File: src/rtl/sv32_pkg.sv
// Shared Sv32 walker types: PTE layout, the TLB update beat and the walker state encoding.
package sv32_pkg;

  localparam int PPN_W      = 22;
  localparam int VPN_W      = 20;
  localparam int VPN_LVL_W  = 10;
  localparam int ASID_UPD_W = 9;
  localparam int PTE_W      = 32;

  typedef struct packed {
    logic [11:0] ppn1;
    logic [9:0]  ppn0;
    logic [1:0]  rsw;
    logic        d;
    logic        a;
    logic        g;
    logic        u;
    logic        x;
    logic        w;
    logic        r;
    logic        v;
  } pte_t;

  // Bit layout matches the TLB's update_i port.
  typedef struct packed {
    logic                  valid;
    logic                  is_4m;
    logic [VPN_W-1:0]      vpn;
    logic [ASID_UPD_W-1:0] asid;
    logic [PTE_W-1:0]      pte;
  } tlb_update_t;

  typedef enum logic [2:0] {
    S_IDLE,
    S_L1_REQ,
    S_L1_WAIT,
    S_L0_REQ,
    S_L0_WAIT,
    S_UPDATE,
    S_FAULT,
    S_DRAIN
  } state_e;

endpackage

File: src/rtl/sv32_ptw_lite_if.sv
// Miss, memory and result signals of the Sv32 walker; master is the walker side.
interface sv32_ptw_lite_if
  import sv32_pkg::*;
#(
  parameter int ASID_WIDTH  = 1,
  parameter int PADDR_WIDTH = 34
);
  logic                   flush_i;
  logic [PPN_W-1:0]       satp_ppn_i;
  logic                   miss_valid_i;
  logic                   miss_ready_o;
  logic [31:0]            miss_vaddr_i;
  logic [ASID_WIDTH-1:0]  miss_asid_i;
  logic                   mem_req_valid_o;
  logic                   mem_req_ready_i;
  logic [PADDR_WIDTH-1:0] mem_req_addr_o;
  logic                   mem_rsp_valid_i;
  logic [PTE_W-1:0]       mem_rsp_data_i;
  logic [62:0]            update_o;
  logic                   fault_valid_o;
  logic [31:0]            fault_vaddr_o;
  logic                   busy_o;

  modport master (
    input  flush_i, satp_ppn_i, miss_valid_i, miss_vaddr_i, miss_asid_i,
           mem_req_ready_i, mem_rsp_valid_i, mem_rsp_data_i,
    output miss_ready_o, mem_req_valid_o, mem_req_addr_o, update_o,
           fault_valid_o, fault_vaddr_o, busy_o
  );

  modport slave (
    output flush_i, satp_ppn_i, miss_valid_i, miss_vaddr_i, miss_asid_i,
           mem_req_ready_i, mem_rsp_valid_i, mem_rsp_data_i,
    input  miss_ready_o, mem_req_valid_o, mem_req_addr_o, update_o,
           fault_valid_o, fault_vaddr_o, busy_o
  );

endinterface

File: src/rtl/sv32_pte_check.sv
// Combinational PTE classification for one walk level (level_1 = root level).
module sv32_pte_check
  import sv32_pkg::*;
(
  input  pte_t pte,
  input  logic level_1,
  output logic fault,
  output logic leaf,
  output logic is_4m
);

  logic invalid;
  logic unused_pte;

  assign unused_pte = ^{pte.ppn1, pte.rsw, pte.d, pte.a, pte.g, pte.u};

  // Write-only encodings are reserved and treated like an invalid entry.
  assign invalid = !pte.v || (!pte.r && pte.w);
  assign leaf    = !invalid && (pte.r || pte.x);
  assign is_4m   = leaf && level_1;
  assign fault   = invalid
                 || (leaf && level_1 && (pte.ppn0 != '0))
                 || (!leaf && !level_1);

endmodule

File: src/rtl/sv32_ptw_lite.sv
// Two-level Sv32 page-table walker feeding a single update beat (or fault pulse) per TLB miss.
module sv32_ptw_lite
  import sv32_pkg::*;
#(
  parameter int ASID_WIDTH  = 1,
  parameter int PADDR_WIDTH = 34
) (
  input logic             clk_i,
  input logic             rst_i,
  sv32_ptw_lite_if.master bus
);

  state_e                state, state_nxt;
  logic [31:0]           vaddr_q;
  logic [ASID_WIDTH-1:0] asid_q;
  logic [PTE_W-1:0]      pte_q;
  logic                  is_4m_q;

  logic                  accept;
  logic                  req_hs;
  logic                  in_wait;
  logic                  chk_fault, chk_leaf, chk_is_4m;
  pte_t                  rsp_pte;
  logic [PPN_W-1:0]      walk_base;
  logic [VPN_LVL_W-1:0]  walk_idx;
  tlb_update_t           upd;

  assign accept  = bus.miss_valid_i && bus.miss_ready_o;
  assign req_hs  = bus.mem_req_valid_o && bus.mem_req_ready_i;
  assign in_wait = (state == S_L1_WAIT) || (state == S_L0_WAIT);
  assign rsp_pte = pte_t'(bus.mem_rsp_data_i);

  sv32_pte_check u_pte_check (
    .pte     (rsp_pte),
    .level_1 (state == S_L1_WAIT),
    .fault   (chk_fault),
    .leaf    (chk_leaf),
    .is_4m   (chk_is_4m)
  );

  always_ff @(posedge clk_i) begin
    if (rst_i) begin
      state <= S_IDLE;
    end else begin
      state <= state_nxt;
    end
  end

  // Walk context is qualified by state, so it needs no reset.
  always_ff @(posedge clk_i) begin
    if (accept) begin
      vaddr_q <= bus.miss_vaddr_i;
      asid_q  <= bus.miss_asid_i;
    end
    if (in_wait && bus.mem_rsp_valid_i) begin
      pte_q   <= bus.mem_rsp_data_i;
      is_4m_q <= chk_is_4m;
    end
  end

  always_comb begin
    state_nxt = state;
    unique case (state)
      S_IDLE: begin
        if (accept) state_nxt = S_L1_REQ;
      end
      S_L1_REQ, S_L0_REQ: begin
        // An accepted request still owes a response, so a flush must drain it.
        if (req_hs) begin
          if (bus.flush_i)              state_nxt = S_DRAIN;
          else if (state == S_L1_REQ)   state_nxt = S_L1_WAIT;
          else                          state_nxt = S_L0_WAIT;
        end else if (bus.flush_i) begin
          state_nxt = S_IDLE;
        end
      end
      S_L1_WAIT, S_L0_WAIT: begin
        if (bus.flush_i) begin
          state_nxt = bus.mem_rsp_valid_i ? S_IDLE : S_DRAIN;
        end else if (bus.mem_rsp_valid_i) begin
          if (chk_fault)      state_nxt = S_FAULT;
          else if (chk_leaf)  state_nxt = S_UPDATE;
          else                state_nxt = S_L0_REQ;
        end
      end
      S_UPDATE, S_FAULT: state_nxt = S_IDLE;
      S_DRAIN: begin
        if (bus.mem_rsp_valid_i) state_nxt = S_IDLE;
      end
      default: state_nxt = S_IDLE;
    endcase
  end

  assign walk_base = (state == S_L0_REQ) ? pte_q[31:10]   : bus.satp_ppn_i;
  assign walk_idx  = (state == S_L0_REQ) ? vaddr_q[21:12] : vaddr_q[31:22];

  assign upd = '{valid: 1'b1,
                 is_4m: is_4m_q,
                 vpn:   vaddr_q[31:12],
                 asid:  ASID_UPD_W'(asid_q),
                 pte:   pte_q};

  assign bus.miss_ready_o    = (state == S_IDLE) && !bus.flush_i;
  assign bus.mem_req_valid_o = (state == S_L1_REQ) || (state == S_L0_REQ);
  assign bus.mem_req_addr_o  = bus.mem_req_valid_o
                             ? (PADDR_WIDTH'({walk_base, 12'h000}) + PADDR_WIDTH'({walk_idx, 2'b00}))
                             : '0;
  assign bus.update_o        = ((state == S_UPDATE) && !bus.flush_i) ? upd : '0;
  assign bus.fault_valid_o   = (state == S_FAULT) && !bus.flush_i;
  assign bus.fault_vaddr_o   = bus.fault_valid_o ? vaddr_q : '0;
  assign bus.busy_o          = (state != S_IDLE);

endmodule

File: src/flat_wrapper.sv
// flat-port wrapper written by rule: the top's interface ports become plain ports
module sv32_ptw_lite_flat import sv32_pkg::*;
#(
  parameter int ASID_WIDTH  = 1,
  parameter int PADDR_WIDTH = 34
)
  (clk_i, rst_i, bus_flush_i, bus_satp_ppn_i, bus_miss_valid_i, bus_miss_vaddr_i, bus_miss_asid_i, bus_mem_req_ready_i, bus_mem_rsp_valid_i, bus_mem_rsp_data_i, bus_miss_ready_o, bus_mem_req_valid_o, bus_mem_req_addr_o, bus_update_o, bus_fault_valid_o, bus_fault_vaddr_o, bus_busy_o);
  sv32_ptw_lite_if #(.ASID_WIDTH(ASID_WIDTH), .PADDR_WIDTH(PADDR_WIDTH)) bus_i ();
  input logic clk_i;
  input logic rst_i;
  input wire logic [$bits(bus_i.flush_i)-1:0] bus_flush_i;
  input wire logic [$bits(bus_i.satp_ppn_i)-1:0] bus_satp_ppn_i;
  input wire logic [$bits(bus_i.miss_valid_i)-1:0] bus_miss_valid_i;
  input wire logic [$bits(bus_i.miss_vaddr_i)-1:0] bus_miss_vaddr_i;
  input wire logic [$bits(bus_i.miss_asid_i)-1:0] bus_miss_asid_i;
  input wire logic [$bits(bus_i.mem_req_ready_i)-1:0] bus_mem_req_ready_i;
  input wire logic [$bits(bus_i.mem_rsp_valid_i)-1:0] bus_mem_rsp_valid_i;
  input wire logic [$bits(bus_i.mem_rsp_data_i)-1:0] bus_mem_rsp_data_i;
  output wire logic [$bits(bus_i.miss_ready_o)-1:0] bus_miss_ready_o;
  output wire logic [$bits(bus_i.mem_req_valid_o)-1:0] bus_mem_req_valid_o;
  output wire logic [$bits(bus_i.mem_req_addr_o)-1:0] bus_mem_req_addr_o;
  output wire logic [$bits(bus_i.update_o)-1:0] bus_update_o;
  output wire logic [$bits(bus_i.fault_valid_o)-1:0] bus_fault_valid_o;
  output wire logic [$bits(bus_i.fault_vaddr_o)-1:0] bus_fault_vaddr_o;
  output wire logic [$bits(bus_i.busy_o)-1:0] bus_busy_o;
  assign bus_i.flush_i = bus_flush_i;
  assign bus_i.satp_ppn_i = bus_satp_ppn_i;
  assign bus_i.miss_valid_i = bus_miss_valid_i;
  assign bus_i.miss_vaddr_i = bus_miss_vaddr_i;
  assign bus_i.miss_asid_i = bus_miss_asid_i;
  assign bus_i.mem_req_ready_i = bus_mem_req_ready_i;
  assign bus_i.mem_rsp_valid_i = bus_mem_rsp_valid_i;
  assign bus_i.mem_rsp_data_i = bus_mem_rsp_data_i;
  assign bus_miss_ready_o = bus_i.miss_ready_o;
  assign bus_mem_req_valid_o = bus_i.mem_req_valid_o;
  assign bus_mem_req_addr_o = bus_i.mem_req_addr_o;
  assign bus_update_o = bus_i.update_o;
  assign bus_fault_valid_o = bus_i.fault_valid_o;
  assign bus_fault_vaddr_o = bus_i.fault_vaddr_o;
  assign bus_busy_o = bus_i.busy_o;
  sv32_ptw_lite #(.ASID_WIDTH(ASID_WIDTH), .PADDR_WIDTH(PADDR_WIDTH)) u_core (.clk_i(clk_i), .rst_i(rst_i), .bus(bus_i));
endmodule
File: config.mk
export PLATFORM = ihp-sg13g2
export DESIGN_NAME = sv32_ptw_lite_flat
export DESIGN_NICKNAME = d
export VERILOG_FILES = /design/src/rtl/sv32_pkg.sv /design/src/rtl/sv32_ptw_lite_if.sv /design/src/rtl/sv32_pte_check.sv /design/src/rtl/sv32_ptw_lite.sv /design/src/flat_wrapper.sv
export SDC_FILE = /design/constraint.sdc
export NUM_CORES = 1
export LEC_CHECK = 0
export BUFFER_PORTS_ARGS = -buffer_cell sg13g2_buf_2
export CAP_MARGIN = 40
export CORE_MARGIN = 20
export CORE_UTILIZATION = 48
export DETAILED_ROUTE_END_ITERATION = 16
export HOLD_SLACK_MARGIN = 0.02
export PLACE_DENSITY_LB_ADDON = 0.1
export SLEW_MARGIN = 20
export SYNTH_ARGS = -nofsm -noshare
export SYNTH_HDL_FRONTEND = slang
export SYNTH_SLANG_ARGS = --single-unit
File: constraint.sdc
create_clock -name clk_i -period 1.3 [get_ports clk_i]
set_clock_uncertainty 0.15 [all_clocks]
set_input_delay 0.065 -clock clk_i [delete_from_list [all_inputs] [get_ports clk_i]]
set_output_delay 0.065 -clock clk_i [all_outputs]
set_load 0.02 [all_outputs]
==> impl_metrics.py <==
metrics = {
    "setup_path": {
        "crit_slowest_cell": "dfrbpq_2",
        "critPathKind": "flip-flop to flip-flop",
        "r2r.worst_path.cells": 7,
        "cp_max_fo": 6,
        "reg2reg_to": "u_core.state[0]",
        "max_stage_delay_ns": 0.23,
        "arrival_ns": 1.56,
        "reg2reg_from": "u_core.state[1]",
        "cpMostUsedCell": "buf_1",
        "end_kind": "flip-flop",
        "path_cells": "buf_1, xor2_1, buf_1, a22oi_1, o21ai_1, buf_1, a221oi_1",
        "reg2reg_slack_ns": -0.24,
        "crit_path_start_kind": "flip-flop",
        "crit_required_ns": 1.33,
    },
    "placed_design": {
        "globalplace.congestion": 0.592,
        "placement.io_buffers": 215,
        "place_inst": 714,
        "dp_hpwl_mm": 16.0,
        "placed_area_sq_um": 9600,
    },
    "detailed_routing": {
        "dr.pass1.iters": 5,
        "vias": 4911,
        "drt-vias-per-instance": 5.87,
        "drt_wl_total_mm": 28.8,
        "drc": 0,
        "wire_per_inst_microns": 34.5,
        "drt_first_iter_violations": 403,
        "ant_nets": 0,
    },
    "layout": {
        "fin_nets": 920,
        "post_layout_nonfiller_instances": 836,
        "area_growth_pct": 86.3,
        "layout_common_cells": "buf_2, buf_8, dlygate4sd3_1, and2_1, tiehi",
        "design_area_sq_um": 13300,
        "layout_commonest_cell": "buf_2",
        "n_antenna_cell": 0,
        "drive_above_1_share": 0.413,
    },
    "synth": {
        "yosysSeqAreaShare": 0.475,
        "yosys_warnings": 1,
        "ys_seq_elements": 69,
        "synth_cells": 416,
        "ys_types": 30,
        "syn_avg_cell_area_sq_um": 17.1,
        "syn_area_sq_um": 7120,
    },
    "hold_path": {
        "hold_depth": 5,
        "hp-class": "primary input to flip-flop",
        "hold_path.startpoint": "bus_flush_i",
        "holdPathEnd": "u_core.state[2]",
    },
    "timing": {
        "drv_fanout": 1,
        "report.final.slew_viol_count": 0,
        "worst_slack_ns": -0.237,
        "setup_viol": 158,
        "finalHoldViolations": 0,
        "finalCriticalPeriod_ns": 1.54,
        "slew_headroom": 0.860,
        "fmax_mhz": 650,
        "fin_crit_sh": 1.18,
        "rsz0062_at_grt": "yes",
        "worst_pin_slew_ns": 0.351,
        "holdWs_ns": 0.0815,
    },
    "global_route": {
        "grt_usage": 0.116,
        "grt.overflow.total": 0,
        "antenna_found_initial": 0,
        "grt_pass1_vias": 4434,
        "grt_max_degree": 17,
        "grt_pass1_wl_mm": 33.5,
    },
    "run_status": {
        "violations": "fanout limit, setup timing",
        "status": "finished, violations left",
    },
    "floorplanning": {
        "ios": 226,
        "die_area_sq_um": 26200,
        "core_sq_um": 14200,
        "nWellTaps": 0,
        "initial_core_util": 0.500,
        "die_x_microns": 162,
        "die_height_microns": 162,
        "fp-row-count": 31,
    },
    "pwr": {
        "peakVddDrop_v": 0.0154,
        "powerDensity_nw_per_um2": 788,
        "power_leakage_nw": 255,
        "pwr-share-clk": 0.154,
        "power.switching_mw": 3.00,
        "seqPwrFrac": 0.474,
        "fin_total_pwr_mw": 10.5,
        "p_comb_frac": 0.372,
        "switching_share": 0.287,
        "intPower_mw": 7.46,
    },
    "clock_network": {
        "clock_path_buffers": 2,
        "clk_latency_ns": 0.33,
        "clock-sinks": 69,
        "cts_tree": "built",
        "cts.clk_slew.worst_paths_ns": 0.04,
        "htreeDepth": 4,
        "cts_made_buffers": 17,
        "cts-root-buf": "buf_4",
    },
    "flow_run": {
        "cap_violations": 0,
    },
}
==> per-stage QoR <==
stage	TNS, ns	utilization	setup slack, ns
floorplan	0	-	0.158
finish	-15.64	0.932	-0.237
CTS	-8.60	0.867	-0.0990
global placement	-0.00287	0.675	-0.00287
detailed placement	-0.416	0.675	-0.148
global route	-24.46	0.932	-0.283
==> cells by family (layout without fill, tap and decap cells) <==
| kind of cell | Yosys count | after routing | synth area share |
|---|---|---|---|
| buf+inv | 48 | 391 | 0.0706 |
| flops | 69 | 69 | 0.475 |
| other cells | 2 | 79 | 0.00204 |
| compound gates | 44 | 44 | 0.0581 |
| xor+xnor | 2 | 2 | 0.00408 |
| simple gates | 186 | 186 | 0.225 |
| mux | 65 | 65 | 0.166 |
==> state kept, by name (all words and copies together), names as in the netlist <==
register	flops
u_core.pte_q	32
u_core.vaddr_q	32
u_core.state	3
u_core.asid_q	1
u_core.is_4m_q	1
==> what timing repair did <==
action / 4_1_cts / 5_1_grt
pin swaps: 8 / 9
cloned: 0 / 0
hold endpoints to repair: 69 / 0
resized for setup: 123 / 95
setup endpoints to repair: 158 / 185
hold buffers: 70 / 0
setup buffers: 19 / 10
==> cell usage after synthesis, drive strengths merged <==
master	n	share of area
nand4	1	0.0015
and4	1	0.0020
a21oi	34	0.043
buf	42	0.066
nand2	67	0.068
mux2	65	0.17
dfrbpq	69	0.47
xnor2	1	0.0020
and3	3	0.0054
or4	1	0.0020
tielo	1	0.0010
nor4	5	0.0076
xor2	1	0.0020
nor3	6	0.0087
o21ai	6	0.0076
and2	88	0.11
nand3	2	0.0025
nand2b	5	0.0064
a221oi	2	0.0041
nor2b	2	0.0025
inv	6	0.0048
a22oi	2	0.0030
nor2	5	0.0056
tiehi	1	0.0010
==> worst max-delay path, delay by kind of cell (launching register included) <==
kind | cells | cell delay, ns
xor+xnor | 1 | 0.14
buf+inv | 3 | 0.35
compound gates | 3 | 0.51
flops | 1 | 0.23
==> power groups by stage <==
stage	combinational, mW	clock [mW]	sequential, mW
floorplan	1.79	0	4.66
global placement	2.39	0	4.85
detailed placement	2.46	0	4.89
CTS	3.25	1.58	4.87
global route	4.08	1.69	5.04
finish	3.89	1.61	4.96
==> how the worst max path moves through the flow <==
stage / startpoint / end / slack (ns)
floorplan: u_core.state[2] / u_core.pte_q[10] / 0.16
global placement: u_core.state[1] / u_core.state[1] / -0.003
detailed placement: u_core.state[1] / u_core.state[1] / -0.15
CTS: u_core.state[1] / bus_update_o[53] / -0.1
global route: u_core.state[1] / u_core.state[0] / -0.28
finish: u_core.state[1] / u_core.state[0] / -0.24
==> metal layers <==
layer / vias to the layer above / global-route usage / routed length (microns)
Metal5: - / 0 / 29
Metal4: 4 / 0.00210 / 1950
Metal3: 280 / 0.158 / 10600
Metal2: 2446 / 0.324 / 16300
Metal1: 2181 / - / -
==> cell type report <==
class	count	area, sq um
clock buffers	17	392
clock inverters	11	59.9
fillers	315	963
inverters	6	39.9
multi-input cells	297	3450
flip-flops and latches	69	3390
tie cells	79	573
repair buffers	357	5370
(Power assumes the default switching activity.)
